This design was run with modified .lib files in place of the original ASAP7 PDK's. Gate delays, capacitances and power were changed (see the excerpt below), so these are not the results of the original ASAP7. The PDK's .lef, .gds and wire RC files are unchanged.

## src/rtl/sync_fifo_arb_pkg.sv

```systemverilog
// rtl/sync_fifo_arb_pkg.sv - shared state type and round-robin search helper for the FIFO write arbiter
package sync_fifo_arb_pkg;

    typedef enum logic {
        IDLE  = 1'b0,
        BURST = 1'b1
    } arb_state_t;

    localparam int RR_MAX_N = 64;

    // First set index at or above ptr, wrapping at n; -1 when nothing is set.
    // Walks downward so the lowest offset from ptr is the last assignment.
    function automatic int rr_next_index(input logic [RR_MAX_N-1:0] valid,
                                         input int ptr,
                                         input int n);
        int idx;
        rr_next_index = -1;
        for (int i = n - 1; i >= 0; i--) begin
            idx = (ptr + i) % n;
            if (valid[idx[5:0]]) begin
                rr_next_index = idx;
            end
        end
    endfunction

endpackage

```

## src/rtl/rr_priority_picker.sv

```systemverilog
// rtl/rr_priority_picker.sv - combinational round-robin pick of the first valid index from a pointer
module rr_priority_picker
    import sync_fifo_arb_pkg::*;
#(
    parameter int N    = 4,
    parameter int ID_W = $clog2(N)
) (
    input  logic [N-1:0]    valid,
    input  logic [ID_W-1:0] ptr,
    output logic            found,
    output logic [N-1:0]    onehot,
    output logic [ID_W-1:0] index
);

    int sel;

    always_comb begin
        sel    = rr_next_index(RR_MAX_N'(valid), int'(ptr), N);
        found  = (sel >= 0);
        index  = '0;
        onehot = '0;
        if (found) begin
            index         = ID_W'(sel);
            onehot[index] = 1'b1;
        end
    end

endmodule

```

## src/rtl/sync_fifo_wr_arbiter.sv

```systemverilog
// rtl/sync_fifo_wr_arbiter.sv - round-robin burst arbiter sharing one FIFO write port among N_REQ producers
module sync_fifo_wr_arbiter
    import sync_fifo_arb_pkg::*;
#(
    parameter  int DATA_WIDTH = 32,
    parameter  int N_REQ      = 4,
    parameter  int MAX_BURST  = 4,
    localparam int ID_W       = $clog2(N_REQ),
    localparam int CNT_W      = $clog2(MAX_BURST + 1)
) (
    input  logic                        clk_i,
    input  logic                        rst_n_i,
    input  logic [N_REQ-1:0]            req_valid_i,
    input  logic [N_REQ*DATA_WIDTH-1:0] req_data_i,
    output logic [N_REQ-1:0]            req_ready_o,
    input  logic                        fifo_full_i,
    output logic                        fifo_write_o,
    output logic [DATA_WIDTH-1:0]       fifo_wr_data_o,
    output logic [N_REQ-1:0]            grant_o,
    output logic [ID_W-1:0]             grant_id_o,
    output logic [CNT_W-1:0]            burst_cnt_o
);

    arb_state_t       state;
    logic [ID_W-1:0]  rr_ptr;
    logic [N_REQ-1:0] grant;
    logic [ID_W-1:0]  grant_id;
    logic [CNT_W-1:0] burst_cnt;

    logic             pick_found;
    logic [N_REQ-1:0] pick_onehot;
    logic [ID_W-1:0]  pick_index;

    logic cur_valid;
    logic xfer;
    logic last_beat;

    rr_priority_picker #(
        .N    (N_REQ),
        .ID_W (ID_W)
    ) u_picker (
        .valid  (req_valid_i),
        .ptr    (rr_ptr),
        .found  (pick_found),
        .onehot (pick_onehot),
        .index  (pick_index)
    );

    assign cur_valid = (state == BURST) && req_valid_i[grant_id];
    assign xfer      = cur_valid && !fifo_full_i;
    assign last_beat = (burst_cnt == CNT_W'(MAX_BURST - 1));

    always_ff @(posedge clk_i or negedge rst_n_i) begin
        if (!rst_n_i) begin
            state     <= IDLE;
            rr_ptr    <= '0;
            grant     <= '0;
            grant_id  <= '0;
            burst_cnt <= '0;
        end else begin
            case (state)
                IDLE: begin
                    if (pick_found) begin
                        state     <= BURST;
                        grant     <= pick_onehot;
                        grant_id  <= pick_index;
                        burst_cnt <= '0;
                    end
                end
                BURST: begin
                    // A full FIFO only stalls; the grant ends on a dropped valid or the final beat.
                    if (!cur_valid || (xfer && last_beat)) begin
                        state     <= IDLE;
                        grant     <= '0;
                        grant_id  <= '0;
                        burst_cnt <= '0;
                        rr_ptr    <= (grant_id == ID_W'(N_REQ - 1)) ? '0 : grant_id + 1'b1;
                    end else if (xfer) begin
                        burst_cnt <= burst_cnt + 1'b1;
                    end
                end
            endcase
        end
    end

    assign req_ready_o  = (state == BURST && !fifo_full_i) ? grant : '0;
    assign fifo_write_o = xfer;
    assign grant_o      = grant;
    assign grant_id_o   = grant_id;
    assign burst_cnt_o  = burst_cnt;

    // One-hot grant select keeps the data bus at zero whenever nothing is granted.
    always_comb begin
        fifo_wr_data_o = '0;
        for (int k = 0; k < N_REQ; k++) begin
            if (grant[k]) begin
                fifo_wr_data_o = req_data_i[k*DATA_WIDTH +: DATA_WIDTH];
            end
        end
    end

endmodule

```

## config.mk

```make
export PLATFORM = asap7
export DESIGN_NAME = sync_fifo_wr_arbiter
export DESIGN_NICKNAME = d
export VERILOG_FILES = /design/src/rtl/sync_fifo_arb_pkg.sv /design/src/rtl/rr_priority_picker.sv /design/src/rtl/sync_fifo_wr_arbiter.sv
export SDC_FILE = /design/constraint.sdc
export NUM_CORES = 1
export LEC_CHECK = 0
export BC_NLDM_LIB_FILES = /design/modified/asap7sc7p5t_AO_RVT_FF_nldm_211120.lib /design/modified/asap7sc7p5t_INVBUF_RVT_FF_nldm_220122.lib /design/modified/asap7sc7p5t_OA_RVT_FF_nldm_211120.lib /design/modified/asap7sc7p5t_SIMPLE_RVT_FF_nldm_211120.lib /design/modified/asap7sc7p5t_SEQ_RVT_FF_nldm_220123.lib
export BUFFER_PORTS_ARGS = -buffer_cell BUFx2_ASAP7_75t_R
export CELL_PAD_IN_SITES_DETAIL_PLACEMENT = 0
export CELL_PAD_IN_SITES_GLOBAL_PLACEMENT = 1
export CORE_ASPECT_RATIO = 1.5
export CORE_MARGIN = 2.5
export CORE_UTILIZATION = 29
export CORNER = BC
export CTS_BUF_LIST = BUFx16f_ASAP7_75t_R
export DETAILED_ROUTE_END_ITERATION = 12
export PLACE_DENSITY_LB_ADDON = 0.3
export SYNTH_ARGS = -nofsm -noshare
export SYNTH_HDL_FRONTEND = slang
export SYNTH_SLANG_ARGS = --single-unit
export TNS_END_PERCENT = 1
```

## constraint.sdc

```tcl
# times in ps, capacitances in fF
create_clock -name clk_i -period 270 [get_ports clk_i]
set_input_delay 67.5 -clock clk_i [delete_from_list [all_inputs] [get_ports clk_i]]
set_output_delay 67.5 -clock clk_i [all_outputs]
set_load 1 [all_outputs]
```

## asap7_excerpts/config.mk

```make
# Some lines of asap7/config.mk
# The design's config.mk overrides what is set with ?=.
export DONT_USE_CELLS          = *x1p*_ASAP7* *xp*_ASAP7*
export DONT_USE_CELLS          += SDF* ICG*
export MIN_ROUTING_LAYER       ?= M2
export MIN_CLK_ROUTING_LAYER   ?= M4
export MAX_ROUTING_LAYER       ?= M7
```

## asap7_excerpts/tech.lef

```lef
# Some lines of asap7/lef/asap7_tech_1x_201209.lef
LAYER M2
  TYPE ROUTING ;
  DIRECTION HORIZONTAL ;
  WIDTH 0.018 ;
  PITCH 0.045 0.036 ;
END M2
LAYER M3
  TYPE ROUTING ;
  DIRECTION VERTICAL ;
  PITCH 0.036 ;
  WIDTH 0.018 ;
END M3
LAYER M4
  TYPE ROUTING ;
  DIRECTION HORIZONTAL ;
  PITCH 0.048 ;
  WIDTH 0.024 ;
END M4
LAYER M5
  TYPE ROUTING ;
  DIRECTION VERTICAL ;
  PITCH 0.048 ;
  WIDTH 0.024 ;
END M5
LAYER M6
  TYPE ROUTING ;
  DIRECTION HORIZONTAL ;
  PITCH 0.064 ;
  WIDTH 0.032 ;
END M6
LAYER M7
  TYPE ROUTING ;
  DIRECTION VERTICAL ;
  PITCH 0.064 ;
  WIDTH 0.032 ;
  TYPE ROUTING ;
  DIRECTION VERTICAL ;
END M7
# Some lines of asap7/lef/asap7sc7p5t_28_R_1x_220121a.lef
SITE asap7sc7p5t
  CLASS CORE ;
  SIZE 0.054 BY 0.270 ;
END asap7sc7p5t
```

## asap7_excerpts/setRC.tcl

```tcl
# Some lines of asap7/setRC.tcl
# Resistance in kohm and capacitance in fF, per um of wire. Final timing uses extracted values instead.
set_layer_rc -layer M2 -resistance 4.62311E-02 -capacitance 1.84542E-01
set_layer_rc -layer M3 -resistance 3.63251E-02 -capacitance 1.53955E-01
set_layer_rc -layer M4 -resistance 2.03083E-02 -capacitance 1.89434E-01
set_layer_rc -layer M5 -resistance 1.93005E-02 -capacitance 1.71593E-01
set_layer_rc -layer M6 -resistance 1.18619E-02 -capacitance 1.76146E-01
set_layer_rc -layer M7 -resistance 1.25311E-02 -capacitance 1.47030E-01
set_wire_rc -signal -resistance 3.23151E-02 -capacitance 1.73323E-01
set_wire_rc -clock -resistance 5.13971E-02 -capacitance 1.44549E-01
```

## asap7_excerpts/modified/cells.lib

```liberty
/* modified .lib: these are not the original PDK's values */
/* An excerpt, not the whole library; the values are the modified ones that the flow read. It holds,
   for a selection of cell families, the type with the most total area after synthesis (run 1). Some
   cells of the worst setup path after layout (run 1) are included. Delay tables are given for some
   arcs of that path, cut to the rows and columns near its slews and loads. Of an arc's conditions,
   only those that set its delay on the path are kept. The other tables are samples, cut to their
   first index points. All files have the units and conditions of the first. Other cells, attributes
   and tables are omitted. */
/* /design/modified/asap7sc7p5t_AO_RVT_FF_nldm_211120.lib (modified) */
library (asap7sc7p5t_AO_RVT_FF_nldm_211120) {
  delay_model : table_lookup;
  capacitive_load_unit (1,ff);
  leakage_power_unit : "1pW";
  time_unit : "1ps";
  voltage_unit : "1V";
  input_threshold_pct_fall : 50;
  input_threshold_pct_rise : 50;
  nom_voltage : 0.77;
  output_threshold_pct_fall : 50;
  output_threshold_pct_rise : 50;
  slew_lower_threshold_pct_fall : 10;
  slew_lower_threshold_pct_rise : 10;
  slew_upper_threshold_pct_fall : 90;
  slew_upper_threshold_pct_rise : 90;
  lu_table_template (delay_template_7x7_x1) {
    variable_1 : input_net_transition;
    variable_2 : total_output_net_capacitance;
  }
  power_lut_template (power_template_7x7_x1) {
    variable_1 : input_transition_time;
    variable_2 : total_output_net_capacitance;
  }
  cell (AO21x1_ASAP7_75t_R) {
    area : 0.08748;
    pin (Y) {
      direction : output;
      function : "(A1 * A2) + (B)";
      max_capacitance : 46.08;
      timing () {
        related_pin : "B";
        timing_sense : positive_unate;
        timing_type : combinational;
        when : "(!A1 * A2)";
        cell_fall (delay_template_7x7_x1) {
          index_1 ("5, 10");
          index_2 ("0.72, 1.44, 2.88");
          values ( \
            "11.5391, 13.2201, 16.1402", \
            "12.3975, 14.0798, 16.9913" \
          );
        }
      }
    }
    pin (A1) {
      direction : input;
      capacitance : 0.694409;
    }
    pin (A2) {
      direction : input;
      capacitance : 0.710274;
    }
    pin (B) {
      direction : input;
      capacitance : 0.710599;
    }
  }
  cell (AO221x1_ASAP7_75t_R) {
    area : 0.1458;
    leakage_power () {
      value : 169.242;
    }
    pin (Y) {
      direction : output;
      function : "(A1 * A2) + (B1 * B2) + (C)";
      max_capacitance : 46.08;
      internal_power () {
        related_pin : "C";
        when : "(!A1 * !A2 * !B1 * !B2)";
        rise_power (power_template_7x7_x1) {
          index_1 ("5, 10, 20");
          index_2 ("0.72, 1.44, 2.88");
          values ( \
            "0.0755625, 0.0785894, 0.0819523", \
            "0.0733458, 0.0762311, 0.0788773", \
            "0.0710376, 0.0723259, 0.0750855" \
          );
        }
      }
    }
    pin (A1) {
      direction : input;
      capacitance : 0.587326;
    }
    pin (A2) {
      direction : input;
      capacitance : 0.549037;
    }
    pin (B1) {
      direction : input;
      capacitance : 0.638887;
    }
    pin (B2) {
      direction : input;
      capacitance : 0.602096;
    }
    pin (C) {
      direction : input;
      capacitance : 0.598541;
    }
  }
}
/* /design/modified/asap7sc7p5t_INVBUF_RVT_FF_nldm_220122.lib (modified) */
library (asap7sc7p5t_INVBUF_RVT_FF_nldm_211120) {
  lu_table_template (delay_template_7x7_x1) {
    variable_1 : input_net_transition;
    variable_2 : total_output_net_capacitance;
  }
  cell (BUFx10_ASAP7_75t_R) {
    area : 0.20412;
    pin (Y) {
      direction : output;
      function : "A";
      max_capacitance : 368.64;
      timing () {
        related_pin : "A";
        timing_sense : positive_unate;
        timing_type : combinational;
        cell_fall (delay_template_7x7_x1) {
          index_1 ("20, 40, 80");
          index_2 ("23.04, 46.08");
          values ( \
            "27.6427, 34.1149", \
            "33.723, 40.2638", \
            "42.2977, 49.0074" \
          );
        }
      }
    }
    pin (A) {
      direction : input;
      capacitance : 1.96304;
    }
  }
  cell (BUFx2_ASAP7_75t_R) {
    area : 0.0729;
    leakage_power () {
      value : 99.1556;
    }
    pin (Y) {
      direction : output;
      function : "A";
      max_capacitance : 92.16;
    }
    pin (A) {
      direction : input;
      capacitance : 0.848252;
    }
  }
  cell (INVx1_ASAP7_75t_R) {
    area : 0.04374;
    leakage_power () {
      value : 44.358;
    }
    pin (Y) {
      direction : output;
      function : "!A";
      max_capacitance : 46.08;
      timing () {
        related_pin : "A";
        timing_sense : negative_unate;
        timing_type : combinational;
        cell_rise (delay_template_7x7_x1) {
          index_1 ("5, 10");
          index_2 ("0.72, 1.44, 2.88");
          values ( \
            "3.96401, 5.47127, 8.42272", \
            "5.09206, 6.75476, 9.69291" \
          );
        }
      }
    }
    pin (A) {
      direction : input;
      capacitance : 0.799948;
    }
  }
}
/* /design/modified/asap7sc7p5t_OA_RVT_FF_nldm_211120.lib (modified) */
library (asap7sc7p5t_OA_RVT_FF_nldm_211120) {
  lu_table_template (delay_template_7x7_x1) {
    variable_1 : input_net_transition;
    variable_2 : total_output_net_capacitance;
  }
  power_lut_template (power_template_7x7_x1) {
    variable_1 : input_transition_time;
    variable_2 : total_output_net_capacitance;
  }
  cell (OA211x2_ASAP7_75t_R) {
    area : 0.11664;
    leakage_power () {
      value : 152.719;
    }
    pin (Y) {
      direction : output;
      function : "(A1 * B * C) + (A2 * B * C)";
      max_capacitance : 92.16;
      timing () {
        related_pin : "B";
        timing_sense : positive_unate;
        timing_type : combinational;
        when : "(A1 * A2 * C)";
        cell_fall (delay_template_7x7_x1) {
          index_1 ("5, 10");
          index_2 ("1.44, 2.88");
          values ( \
            "18.6668, 20.7684", \
            "19.8228, 21.922" \
          );
        }
      }
      internal_power () {
        related_pin : "C";
        when : "(!A1 * A2 * B)";
        rise_power (power_template_7x7_x1) {
          index_1 ("5, 10");
          index_2 ("1.44, 2.88, 5.76");
          values ( \
            "0.14996, 0.15388, 0.159914", \
            "0.148569, 0.152357, 0.158443" \
          );
        }
      }
    }
    pin (A1) {
      direction : input;
      capacitance : 0.568224;
    }
    pin (A2) {
      direction : input;
      capacitance : 0.59894;
    }
    pin (B) {
      direction : input;
      capacitance : 0.458868;
    }
    pin (C) {
      direction : input;
      capacitance : 0.469624;
    }
  }
}
/* /design/modified/asap7sc7p5t_SIMPLE_RVT_FF_nldm_211120.lib (modified) */
library (asap7sc7p5t_SIMPLE_RVT_FF_nldm_250407) {
  lu_table_template (delay_template_7x7) {
    variable_1 : input_net_transition;
    variable_2 : total_output_net_capacitance;
  }
  cell (AND2x2_ASAP7_75t_R) {
    area : 0.08748;
    cell_leakage_power : 167.243;
    leakage_power () {
      value : 167.243;
    }
    pin (Y) {
      direction : output;
      function : "(A * B)";
      max_capacitance : 92.16;
      timing () {
        related_pin : "A";
        timing_sense : positive_unate;
        timing_type : combinational;
        cell_fall (delay_template_7x7) {
          index_1 ("10, 20, 40");
          index_2 ("1.44, 2.88, 5.76");
          values ( \
            "10.8833, 12.3724, 14.9067", \
            "13.0784, 14.5682, 17.1052", \
            "16.5539, 18.1095, 20.7017" \
          );
        }
      }
    }
    pin (A) {
      direction : input;
      capacitance : 0.848291;
    }
    pin (B) {
      direction : input;
      capacitance : 0.865517;
    }
  }
  cell (NAND2x1_ASAP7_75t_R) {
    area : 0.08748;
    cell_leakage_power : 154.078;
    leakage_power () {
      value : 154.078;
    }
    pin (Y) {
      direction : output;
      function : "(!A) + (!B)";
      max_capacitance : 46.08;
      timing () {
        related_pin : "A";
        timing_sense : negative_unate;
        timing_type : combinational;
        cell_rise (delay_template_7x7) {
          index_1 ("5, 10, 20");
          index_2 ("0.72, 1.44");
          values ( \
            "5.58356, 7.02518", \
            "6.76367, 8.2139", \
            "8.8519, 10.5774" \
          );
        }
      }
    }
    pin (A) {
      direction : input;
      capacitance : 1.28399;
    }
    pin (B) {
      direction : input;
      capacitance : 1.28585;
    }
  }
  cell (NOR2x1_ASAP7_75t_R) {
    area : 0.08748;
    cell_leakage_power : 67.4332;
    leakage_power () {
      value : 67.4332;
    }
    pin (Y) {
      direction : output;
      function : "(!A * !B)";
      max_capacitance : 46.08;
      timing () {
        related_pin : "A";
        timing_sense : negative_unate;
        timing_type : combinational;
        cell_rise (delay_template_7x7) {
          index_1 ("5, 10");
          index_2 ("0.72, 1.44");
          values ( \
            "5.49154, 7.02048", \
            "6.47794, 8.05568" \
          );
        }
      }
    }
    pin (A) {
      direction : input;
      capacitance : 1.10033;
    }
    pin (B) {
      direction : input;
      capacitance : 1.11523;
    }
  }
  cell (OR2x2_ASAP7_75t_R) {
    area : 0.08748;
    cell_leakage_power : 252.046;
    leakage_power () {
      value : 252.046;
    }
    pin (Y) {
      direction : output;
      function : "(A) + (B)";
      max_capacitance : 92.16;
      timing () {
        related_pin : "A";
        timing_sense : positive_unate;
        timing_type : combinational;
        cell_rise (delay_template_7x7) {
          index_1 ("5, 10");
          index_2 ("1.44, 2.88, 5.76");
          values ( \
            "9.2844, 10.8154, 13.5142", \
            "10.2989, 11.8258, 14.5297" \
          );
        }
      }
    }
    pin (A) {
      direction : input;
      capacitance : 0.574119;
    }
    pin (B) {
      direction : input;
      capacitance : 0.572042;
    }
  }
  cell (TIEHIx1_ASAP7_75t_R) {
    area : 0.04374;
    cell_leakage_power : 1.09835;
    leakage_power () {
      value : 1.09835;
    }
    pin (H) {
      direction : output;
      function : "1";
    }
  }
  cell (XOR2x2_ASAP7_75t_R) {
    area : 0.16038;
    cell_leakage_power : 356.447;
    leakage_power () {
      value : 356.447;
    }
    pin (Y) {
      direction : output;
      function : "(A * !B) + (!A * B)";
      max_capacitance : 92.16;
      timing () {
        related_pin : "A";
        timing_sense : non_unate;
        timing_type : combinational;
        cell_rise (delay_template_7x7) {
          index_1 ("5, 10");
          index_2 ("1.44, 2.88, 5.76");
          values ( \
            "16.899, 18.7903, 22.0099", \
            "17.9725, 19.8668, 23.0857" \
          );
        }
      }
    }
    pin (A) {
      direction : input;
      capacitance : 1.05558;
    }
    pin (B) {
      direction : input;
      capacitance : 1.14664;
    }
  }
}
/* /design/modified/asap7sc7p5t_SEQ_RVT_FF_nldm_220123.lib (modified) */
library (asap7sc7p5t_SEQ_RVT_FF_nldm_220123) {
  lu_table_template (delay_template_7x7) {
    variable_1 : input_net_transition;
    variable_2 : total_output_net_capacitance;
  }
  power_lut_template (passive_power_template_7x1) {
    variable_1 : input_transition_time;
  }
  cell (DFFASRHQNx1_ASAP7_75t_R) {
    area : 0.37908;
    leakage_power () {
      value : 404.223;
    }
    pin (QN) {
      direction : output;
      function : "IQN";
      max_capacitance : 46.08;
      timing () {
        related_pin : "CLK";
        timing_sense : non_unate;
        timing_type : rising_edge;
        cell_fall (delay_template_7x7) {
          index_1 ("5, 10, 20");
          index_2 ("2.88, 5.76, 11.52");
          values ( \
            "50.0296, 60.3372, 76.9605", \
            "51.6751, 61.9796, 78.6023", \
            "54.676, 64.9811, 81.6009" \
          );
        }
      }
    }
    pin (CLK) {
      direction : input;
      capacitance : 0.744665;
      internal_power () {
        when : "(!D * !RESETN * !SETN * !QN)";
        rise_power (passive_power_template_7x1) {
          index_1 ("5, 10, 20");
          values ( \
            "0.324465, 0.31977, 0.315223" \
          );
        }
      }
    }
    pin (D) {
      direction : input;
      capacitance : 0.922675;
    }
    pin (RESETN) {
      direction : input;
      capacitance : 1.18831;
    }
    pin (SETN) {
      direction : input;
      capacitance : 1.7234;
    }
    ff (IQN,IQNN) {
      clear : "!SETN";
      clocked_on : "CLK";
      next_state : "!D";
      preset : "!RESETN";
    }
  }
}
```

(results with the modified .lib)
# Cells and area after synthesis (run 1), for the excerpt's cell types
[synth_cell_usage]
columns = ["cell", "n", "area_um2"]
rows = [
  ["AO221x1", 35, 5.103],
  ["DFFASRHQNx1", 12, 4.549],
  ["OA211x2", 32, 3.732],
  ["AND2x2", 41, 3.587],
  ["AO21x1", 34, 2.974],
  ["BUFx2", 14, 1.021],
  ["INVx1", 12, 0.525],
  ["NOR2x1", 5, 0.437],
  ["OR2x2", 5, 0.437],
  ["NAND2x1", 2, 0.175],
  ["XOR2x2", 1, 0.160],
  ["TIEHIx1", 1, 0.044],
  ["types not in the excerpt (19)", 45, 5.263],
  ["all cells", 239, 28.008],
]

# Slew, load and delay along the final worst setup path (run 1)
# Extracted parasitics: loads include the wires, and delays are computed at the effective capacitance, not at the whole load.
[layout_path_start]
path_type = "reg2out"
launch_clk_at_ps = 30.3
[layout_arcs]
columns = ["cell", "arc", "edge_in_out", "wire_delay_in_ps", "input_slew_ps", "output_load_fF", "arc_delay_ps", "out_arrival_ps"]
rows = [
  ["DFFASRHQNx1", "CLK -> QN", "rise -> fall", 0.0, 7.0, 4.14, 55.1, 85.4],
  ["BUFx10", "A -> Y", "fall -> fall", 0.2, 36.7, 26.11, 32.2, 117.9],
  ["AND2x2", "A -> Y", "fall -> fall", 4.0, 25.4, 0.79, 13.3, 135.2],
  ["AO221x1", "B2 -> Y", "fall -> fall", 0.1, 4.0, 0.53, 14.4, 149.7],
  ["OA211x2", "B -> Y", "fall -> fall", 0.0, 6.9, 0.81, 18.2, 167.9],
  ["AO21x1", "B -> Y", "fall -> fall", 0.1, 7.5, 1.03, 12.6, 180.6],
  ["BUFx2", "A -> Y", "fall -> fall", 0.1, 7.1, 1.30, 14.4, 195.1],
]
[layout_capture]
arrival_time_ps = 195.3
t_required_ps = 202.5
setup_slack_ps = 7.2

(results with the modified .lib)
==> flow_metrics.py, run 1 <==
metrics = {
    "run_status": {
        "status": "completed",
    },
    "timing": {
        "max-slew-margin-rel": 0.755,
        "fin_tns_setup_ps": 0,
        "hold_viol": 0,
        "fmax_mhz": 3810,
        "setup_viol": 0,
        "final.min_clock_period_ps": 263,
        "skew_ps": 1.68,
        "rsz0062_at_grt": "no",
        "finalMaxSlewViolations": 0,
        "period_share": 0.973,
        "worst_slew_pin_slew_ps": 78.4,
    },
    "yosys": {
        "synth.distinct_cells": 31,
        "avgSynthCellArea_um2": 0.117,
        "synth_seq_cells": 12,
        "synth_seq_area_share": 0.162,
        "syn_inst": 239,
        "yosysWarnings": 1,
        "synth_area_um2": 28.0,
    },
    "cts": {
        "cts.sinks": 12,
        "cts_buffers": 3,
        "h-tree-depth": 1,
        "clockBufferDepth": 2,
        "cts_root_buf": "BUFx16f",
        "path_clk_slew_ps": 7,
        "clk_latency_ps": 31,
        "cts_tree": "done",
        "hold_buffers": 0,
    },
    "power_and_ir_drop": {
        "combPwrFrac": 0.799,
        "p_int_w": 0.000652,
        "swShare": 0.487,
        "power_leakage_nw": 40.7,
        "clkPwrFrac": 0.092,
        "ir_worst_vdd_mv": 8.27,
        "power_density_nw_per_um2": 28900,
        "sequentialPowerShare": 0.109,
        "switchingPower_w": 0.000619,
    },
    "floorplanning": {
        "io_pins": 181,
        "rows": 43,
        "die_w_um": 13.0,
        "coreArea_um2": 92.2,
        "die_y_um": 17.0,
        "start_util": 0.304,
        "fp.dieArea_um2": 222,
    },
    "setup_path": {
        "r2r-end": "grant_id_o[1]$_DFFE_PN0P_",
        "r2r-start": "grant_id_o[0]$_DFFE_PN0P_",
        "worstSetupPathType": "reg2out",
        "ff2ff_setup_slack_ps": 86,
        "setup.worst_path.start": "grant_o[1]$_DFFE_PN0P_",
        "cp.required_ps": 203,
        "crit_fanout": 27,
        "reg2regPathDepth": 6,
        "startpoint_type": "register",
        "crit_path_end_kind": "output pin",
        "crit_arrival_ps": 195,
    },
    "global_routing": {
        "grt_pass1_vias": 3079,
        "grt_max_degree": 35,
        "grt_pass1_wl_mm": 1.82,
        "grt_overflow": 0,
        "track_usage": 0.0653,
    },
    "final_layout": {
        "n_antenna_cell": 0,
        "final_layout_size_suffix_gt1_frac": 0.694,
        "stdcell_count": 504,
        "num-nets-final": 555,
        "final_common_cell": "BUFx2",
        "layout_common_cells": "BUFx2, AND2x2, AO221x1",
        "syn2layout_area_growth_pct": 56.8,
    },
    "placement": {
        "gp_congestion": 0.548,
        "dp.cells": 500,
        "port_buffers": 180,
        "dp_hpwl_mm": 1.09,
    },
    "route": {
        "drt_first_pass_iters": 3,
        "final_antenna_net_count": 0,
        "via_count": 3319,
        "routedWlPerCell_um": 2.54,
        "drt_drc_violations_left": 0,
        "finalWirelength_mm": 1.28,
        "drtIter0Drc": 101,
        "avgViaCountPerCell": 6.59,
    },
    "run": {
        "drv_cap": 0,
    },
    "min_path": {
        "worstHoldPathType": "in2async",
    },
}
## power groups by stage
stage / combinational, W / sequential (W) / clock, W
after floorplan: 0.000754 / 0.000151 / 0
after global placement: 0.00102 / 0.000141 / 0
after detailed placement: 0.00102 / 0.000141 / 0
after CTS: 0.00102 / 0.000140 / 0.000118
after global routing: 0.00108 / 0.000141 / 0.000121
final: 0.00102 / 0.000138 / 0.000117
## Yosys cell counts
library cell / number / area, um2
NOR2x2: 1 / 0.146
OA31x2: 1 / 0.219
OA211x2: 32 / 3.73
NAND2x1: 2 / 0.175
AO21x1: 34 / 2.97
AND3x1: 1 / 0.0875
BUFx3: 4 / 0.350
AO21x2: 8 / 0.816
BUFx2: 14 / 1.02
OA21x2: 5 / 0.510
OAI22x1: 2 / 0.292
INVx3: 1 / 0.0729
AOI21x1: 4 / 0.467
DFFASRHQNx1: 12 / 4.55
AOI211x1: 2 / 0.350
OR3x1: 3 / 0.262
AO221x1: 35 / 5.10
BUFx6f: 4 / 0.583
INVx1: 12 / 0.525
BUFx4f: 2 / 0.233
TIEHIx1: 1 / 0.0437
XOR2x2: 1 / 0.160
OAI21x1: 1 / 0.117
AO22x2: 1 / 0.146
OR2x2: 5 / 0.437
AND2x2: 41 / 3.59
AOI221x1: 1 / 0.204
NOR2x1: 5 / 0.437
NOR3x1: 1 / 0.160
AO22x1: 1 / 0.131
INVx2: 2 / 0.117
## critical path, cell delays in order (launching register included)
cell and delay [ps]:
DFFASRHQNx1 55, BUFx10 32, AND2x2 13, AO221x1 14, OA211x2 18, AO21x1 13
BUFx2 14
## kinds of logic after synthesis
family	Yosys count	synth area share
XOR/XNOR	1	0.00573
other	1	0.00156
flip-flops	12	0.162
AO/OA/AOI/OAI	127	0.538
AND/OR/NAND/NOR	59	0.189
buffers and inverters	39	0.104
## final cells by class
class	count	area, um2
inverters	15	0.714
clock buffers	3	0.962
repair buffers	189	14.1
tie cells	12	0.525
fillers	532	48.2
multi-input cells	187	20.5
flip-flops and latches	12	4.55
well taps	86	2.51
## per-stage QoR
stage	power [W]	utilization	hold WS, ps	setup WS (ps)	instance area [um2]
finish	0.00127	0.477	42.7	7.24	43.9
floorplan	0.000905	-	41.9	40.4	28.5
CTS	0.00128	0.475	42.8	2.10	43.8
global route	0.00134	0.477	42.4	0.749	43.9
global placement	0.00116	0.464	43.0	35.8	42.8
detailed placement	0.00116	0.464	43.5	35.3	42.8
## worst max-delay path by stage
| stage | to | slack [ps] | depth (start not counted) |
|---|---|---|---|
| after floorplan | fifo_wr_data_o[23] | 40 | 5 |
| after global placement | fifo_wr_data_o[31] | 36 | 6 |
| after detailed placement | fifo_wr_data_o[23] | 35 | 6 |
| after CTS | fifo_wr_data_o[31] | 2 | 6 |
| after global routing | fifo_wr_data_o[31] | 0.7 | 6 |
| final | fifo_wr_data_o[6] | 7 | 6 |
## flip-flops by register name, indices dropped and copies added, names as in the netlist
| register | count |
|---|---|
| rr_ptr | 2 |
| burst_cnt_o | 3 |
| state | 1 |
| grant_id_o | 2 |
| grant_o | 4 |
## what timing repair did
action                     in CTS  in global routing
gates resized for setup         0                  2
setup buffers                   0                  1
setup endpoints to repair       0                 26
## layer usage
metal,GRT usage,wire length (um),vias up
M1,-,-,1266
M2,0.122,387,1666
M3,0.108,467,279
M4,0.0475,237,108
M5,0.0496,187,0
M6,0,0,0
M7,0,0,-
Power figures use the tool's default switching activity.
==> run 2: changes to the inputs <==
==> constraint.sdc (replaced) <==
# times in ps, capacitances in fF
create_clock -name clk_i -period 270 [get_ports clk_i]
set_input_delay 0 -clock clk_i [delete_from_list [all_inputs] [get_ports clk_i]]
set_output_delay 0 -clock clk_i [all_outputs]
set_load 1 [all_outputs]
(results with the modified .lib)
==> run 2 against run 1 <==
Maximum frequency is 21% higher. Clock-buffer cell count is the same. Clock power rose by 4%. Via count up 1.2%. Register-to-register slack better by 14 ps. Clock skew fell by 0.29 ps. First-iteration DRC count fell by 9.9%. Critical endpoint is now fifo_wr_data_o[24]. Highest routed layer unchanged. Hold slack lost 42 ps. Final cell count grew 0.79%. Non-clock buffer count grew 3.
==> flow_metrics.py, run 2 (same netlist as run 1, synthesis figures left out) <==
metrics = {
    "min_path": {
        "worstHoldPathType": "in2reg",
        "holdPathStages": 4,
        "hp-start": "req_valid_i[0]",
        "min_to": "grant_o[2]$_DFFE_PN0P_",
    },
    "final_layout": {
        "seq_area_um2": 4.55,
        "n_antenna_cell": 0,
        "final_layout_size_suffix_gt1_frac": 0.697,
        "multi_input_area_um2": 20.5,
        "fill_cells": 539,
        "num-nets-final": 558,
        "largest_reg_flops": 4,
        "syn2layout_area_growth_pct": 56.8,
        "layout_common_cells": "BUFx2, AND2x2, AO221x1",
        "final_common_cell": "BUFx2",
    },
    "placement": {
        "port_buffers": 180,
        "dp_hpwl_mm": 1.09,
        "gp_congestion": 0.543,
        "pre_cts_ws_ps": 85.7,
    },
    "setup_path": {
        "worstSetupPathType": "reg2out",
        "cpPeakStageDelay_ps": 54,
        "ff2ff_setup_slack_ps": 100,
        "worst_path_max_delay_cell": "INVx1",
        "startpoint_type": "register",
        "r2r-end": "grant_o[3]$_DFFE_PN0P_",
        "crit_arrival_ps": 217,
        "path_cells": "INVx1 -> AO221x1 -> OA211x2 -> AO21x2 -> BUFx2",
        "reg2regPathDepth": 5,
        "crit_path_end_kind": "output pin",
        "r2r-start": "grant_id_o[0]$_DFFE_PN0P_",
        "crit_fanout": 33,
        "cp.required_ps": 270,
        "crit_family": "buffers and inverters",
        "path_buf_inv": 2,
    },
    "timing": {
        "finalMaxSlewViolations": 0,
        "setup_viol": 0,
        "period_share": 0.804,
        "skew_ps": 1.39,
        "fin_tns_setup_ps": 0,
        "max-slew-margin-rel": 0.582,
        "rsz0062_at_grt": "no",
        "worst_slew_pin_slew_ps": 134,
        "final.min_clock_period_ps": 217,
        "hold_viol": 0,
        "fmax_mhz": 4610,
        "fin_ws_ps": 52.9,
    },
    "global_routing": {
        "track_usage": 0.0665,
        "grt_pass1_wl_mm": 1.84,
        "grt_overflow": 0,
        "grt_max_degree": 35,
        "grt_pass1_vias": 3113,
    },
    "floorplanning": {
        "coreArea_um2": 92.2,
        "io_pins": 181,
        "die_w_um": 13.0,
        "die_y_um": 17.0,
        "fp.dieArea_um2": 222,
        "rows": 43,
        "start_util": 0.304,
    },
    "power_and_ir_drop": {
        "power_leakage_nw": 40.2,
        "ir_worst_vdd_mv": 7.05,
        "power_density_nw_per_um2": 28700,
    },
    "route": {
        "via_count": 3359,
        "drtIter0Drc": 91,
        "routedWlPerCell_um": 2.58,
        "drt_first_pass_iters": 4,
        "final_antenna_net_count": 0,
        "m3RoutedLength_um": 465,
        "m4_length_um": 257,
        "drt_drc_violations_left": 0,
        "avgViaCountPerCell": 6.61,
        "wl_m2_um": 398,
        "finalWirelength_mm": 1.31,
    },
    "cts": {
        "post-cts-setup-buffers": 0,
        "cts_buffers": 3,
        "cts.sinks": 12,
        "clockBufferDepth": 2,
        "clk_latency_ps": 31,
        "h-tree-depth": 1,
        "cts_tree": "done",
        "path_clk_slew_ps": 8,
        "cts_root_buf": "BUFx16f",
    },
    "run_status": {
        "status": "completed",
    },
    "run": {
        "drv_cap": 0,
    },
}
[run 2: cell count changes in the layout (fill, tap and decap cells not counted)]
| cell | previous run | this run |
|---|---|---|
| BUFx10 | 1 | 0 |
| INVx2 | 2 | 3 |
| BUFx2 | 180 | 186 |
| BUFx6f | 2 | 0 |
[run 2: timing repair]
action,in CTS,in global routing
hold buffers,6,0
gates resized for setup,0,0
setup endpoints to repair,0,0
endpoints found under the hold margin,16,0
[run 2: how the worst max path moves through the flow]
stage | from | end | slack, ps | cells past startpoint
6_report | grant_o[0]$_DFFE_PN0P_ | fifo_wr_data_o[24] | 53 | 5
4_1_cts | grant_o[0]$_DFFE_PN0P_ | fifo_wr_data_o[29] | 52 | 5
2_1_floorplan | grant_id_o[0]$_DFFE_PN0P_ | grant_id_o[0]$_DFFE_PN0P_ | 104 | 6
5_1_grt | grant_o[0]$_DFFE_PN0P_ | fifo_wr_data_o[24] | 44 | 5
3_3_place_gp | grant_o[0]$_DFFE_PN0P_ | fifo_wr_data_o[29] | 87 | 5
3_5_place_dp | grant_o[0]$_DFFE_PN0P_ | fifo_wr_data_o[29] | 86 | 5
[run 2: layer usage]
| layer | global-route usage | share of wire | vias up |
|---|---|---|---|
| M1 | - | - | 1273 |
| M2 | 0.124 | 0.30 | 1675 |
| M3 | 0.107 | 0.36 | 302 |
| M4 | 0.0517 | 0.20 | 109 |
| M5 | 0.0522 | 0.14 | 0 |
| M6 | 0 | 0 | 0 |
| M7 | 0 | 0 | - |
[run 2: tightest hold or removal path, delay by kind of cell]
kind,cells,cell delay (ps)
buf+inv,1,16
simple gates,1,10
compound gates,2,16
[run 2: final cells by class]
cell class	count	share of cell area
Clock buffer	3	0.0219
Inverter	15	0.0163
Multi-Input combinational cell	187	0.467
Tap cell	86	0.0571
Timing Repair Buffer	192	0.321
Clock inverter	1	0.00133
Tie cell	12	0.0120
Sequential cell	12	0.104
[run 2: stage by stage]
stage	util	hold slack, ps	cells	cell area [um2]	total power [W]
after CTS	0.477	0.334	508	43.9	0.00127
after floorplan	-	-18.1	250	28.5	0.000905
after detailed placement	0.461	6.60	498	42.5	0.00115
final	0.477	0.861	508	43.9	0.00126
after global placement	0.461	6.42	498	42.5	0.00115
after global routing	0.477	1.21	508	43.9	0.00133
[run 2: where the power goes]
| part | internal, W | leakage [nW] | total (W) | switching (W) |
|---|---|---|---|---|
| Sequential | 0.000101 | 2.83 | 0.000136 | 0.0000356 |
| Clock | 0.0000769 | 1.16 | 0.000122 | 0.0000454 |
| Combinational | 0.000461 | 36.3 | 0.00100 | 0.000539 |
==> run 3: changes to the inputs <==
--- a/config.mk
+++ b/config.mk
@@ -11,7 +11,7 @@
 export CELL_PAD_IN_SITES_GLOBAL_PLACEMENT = 1
 export CORE_ASPECT_RATIO = 1.5
 export CORE_MARGIN = 2.5
-export CORE_UTILIZATION = 29
+export CORE_UTILIZATION = 26
 export CORNER = BC
 export CTS_BUF_LIST = BUFx16f_ASAP7_75t_R
 export DETAILED_ROUTE_END_ITERATION = 12
==> constraint.sdc (replaced) <==
# times in ps, capacitances in fF
create_clock -name clk_i -period 180 [get_ports clk_i]
set_input_delay 0 -clock clk_i [delete_from_list [all_inputs] [get_ports clk_i]]
set_output_delay 0 -clock clk_i [all_outputs]
set_load 1 [all_outputs]
(results with the modified .lib)
==> run 3 against run 2 <==
The run now ends with negative setup slack unresolved. Core utilization down 3.9 points. Final area rose by 4.3%. Die area is 7.6% higher. Final cell count rose by 3.0%. Combinational power up 66%. Total power increased by 63%. Global-route usage is 0.34 points lower. Wire length increased by 1.8%. Register-to-register slack worse by 90 ps. Via count rose by 1.5%. Critical path depth rose by 2. Highest routed layer unchanged. Clock-buffer cell count unchanged.
==> flow_metrics.py, run 3 (same netlist as run 1, synthesis figures left out) <==
metrics = {
    "cts": {
        "clockBufferDepth": 2,
        "cts.sinks": 12,
        "cts_buffers": 3,
        "cts_root_buf": "BUFx16f",
        "h-tree-depth": 1,
        "cts_tree": "done",
        "clk_latency_ps": 31,
        "path_clk_slew_ps": 8,
    },
    "timing": {
        "skew_ps": 2.06,
        "finalMaxSlewViolations": 0,
        "setup_viol": 32,
        "fin_ws_ps": -11.6,
        "final.min_clock_period_ps": 192,
        "max-slew-margin-rel": 0.784,
        "period_share": 1.06,
        "worst_slew_pin_slew_ps": 69.0,
        "rsz0062_at_grt": "yes",
        "hold_viol": 0,
        "fmax_mhz": 5220,
    },
    "placement": {
        "placed_area_um2": 43.0,
        "gp_congestion": 0.565,
        "port_buffers": 180,
        "dp_hpwl_mm": 1.11,
    },
    "setup_path": {
        "startpoint_type": "register",
        "crit_arrival_ps": 192,
        "crit_fanout": 7,
        "crit_path_end_kind": "output pin",
        "cp.required_ps": 180,
        "worstSetupPathType": "reg2out",
    },
    "final_layout": {
        "final_common_cell": "BUFx2",
        "seq_area_um2": 4.55,
        "num-nets-final": 567,
        "multi_input_area_um2": 20.5,
        "final_layout_size_suffix_gt1_frac": 0.703,
        "fill_cells": 603,
        "n_antenna_cell": 0,
        "layout_common_cells": "BUFx2, AND2x2, BUFx3",
        "syn2layout_area_growth_pct": 63.6,
        "design_area_um2": 45.8,
        "largest_reg_flops": 4,
    },
    "route": {
        "drtIter0Drc": 136,
        "avgViaCountPerCell": 6.52,
        "via_count": 3411,
        "drt_first_pass_iters": 4,
        "finalWirelength_mm": 1.33,
        "drt_drc_violations_left": 0,
        "routedWlPerCell_um": 2.55,
        "final_antenna_net_count": 0,
    },
    "min_path": {
        "worstHoldPathType": "in2async",
    },
    "global_routing": {
        "grt_max_degree": 35,
        "grt_overflow": 0,
        "track_usage": 0.0631,
        "grt_pass1_wl_mm": 1.90,
        "grt_pass1_vias": 3117,
    },
    "floorplanning": {
        "fp.dieArea_um2": 239,
        "die_w_um": 13.5,
        "rows": 46,
        "die_y_um": 17.7,
        "io_pins": 181,
        "coreArea_um2": 105,
        "start_util": 0.268,
    },
    "run_status": {
        "violations": "negative setup slack",
        "status": "finished, violations left",
    },
    "power_and_ir_drop": {
        "total_power_w": 0.00205,
        "power_leakage_nw": 43.2,
        "power_density_nw_per_um2": 44700,
        "ir_worst_vdd_mv": 10.7,
    },
    "run": {
        "drv_cap": 0,
    },
}
[run 3: worst paths after layout]
check | start | endpoint | slack [ps] | cells after the start
setup reg to reg | grant_id_o[0]$_DFFE_PN0P_ | grant_o[3]$_DFFE_PN0P_ | 10 | 5
setup / recovery | grant_o[1]$_DFFE_PN0P_ | fifo_wr_data_o[29] | -12 | 7
hold reg to reg | grant_o[0]$_DFFE_PN0P_ | grant_o[0]$_DFFE_PN0P_ | 45 | 1
min in group clk_i | req_valid_i[0] | grant_o[2]$_DFFE_PN0P_ | 3 | 4
max in group asynchronous | rst_n_i | grant_o[3]$_DFFE_PN0P_ | 164 | 3
hold / removal | rst_n_i | rr_ptr[1]$_DFFE_PN0P_ | 1 | 3
[run 3: worst max-delay path: stages, from the launching register on]
cell and delay, ps:
DFFASRHQNx1 47, BUFx6f 23, BUFx3 20, AND2x2 10
AO221x1 14, OA211x2 18, AO21x2 14, BUFx3 13
[run 3: per-layer routing]
layer,GRT usage,vias up,routed length [um]
M1,-,1291,-
M2,0.121,1705,399
M7,0,-,0
M3,0.0898,283,454
M4,0.0433,132,246
M6,0,0,0
M5,0.0663,0,232
[run 3: through the flow]
stage / cells / hold WS [ps] / setup WS [ps] / setup TNS, ps / util
6_report: 523 / 1.32 / -11.6 / -308 / 0.438
5_1_grt: 523 / 1.45 / -18.0 / -496 / 0.438
4_1_cts: 521 / 0.656 / -11.4 / -322 / 0.432
3_5_place_dp: 507 / 7.24 / 13.4 / 0 / 0.411
3_3_place_gp: 507 / 7.42 / 14.7 / 0 / 0.411
2_1_floorplan: 250 / -18.1 / 13.5 / 0 / -
[run 3: power breakdown]
part | switching, W | internal [W]
logic | 0.000851 | 0.000805
registers | 0.0000566 | 0.000151
clock network | 0.0000689 | 0.000116
total | 0.000977 | 0.00107
[run 3: timing repair]
| item | in CTS | in global routing |
|---|---|---|
| pin swaps | 6 | 16 |
| setup buffers | 3 | 0 |
| endpoints found under the hold margin | 15 | 0 |
| gates resized for setup | 26 | 23 |
| hold buffers | 5 | 0 |
| gates cloned | 2 | 2 |
| endpoints found under the setup margin | 32 | 32 |
[run 3: area by class of cell]
class / instances / area share
Tie cell: 12 / 0.0115
Sequential cell: 12 / 0.0993
Timing Repair Buffer: 201 / 0.345
Multi-Input combinational cell: 187 / 0.448
Clock inverter: 1 / 0.00127
Inverter: 15 / 0.0156
Tap cell: 92 / 0.0585
Clock buffer: 3 / 0.0210
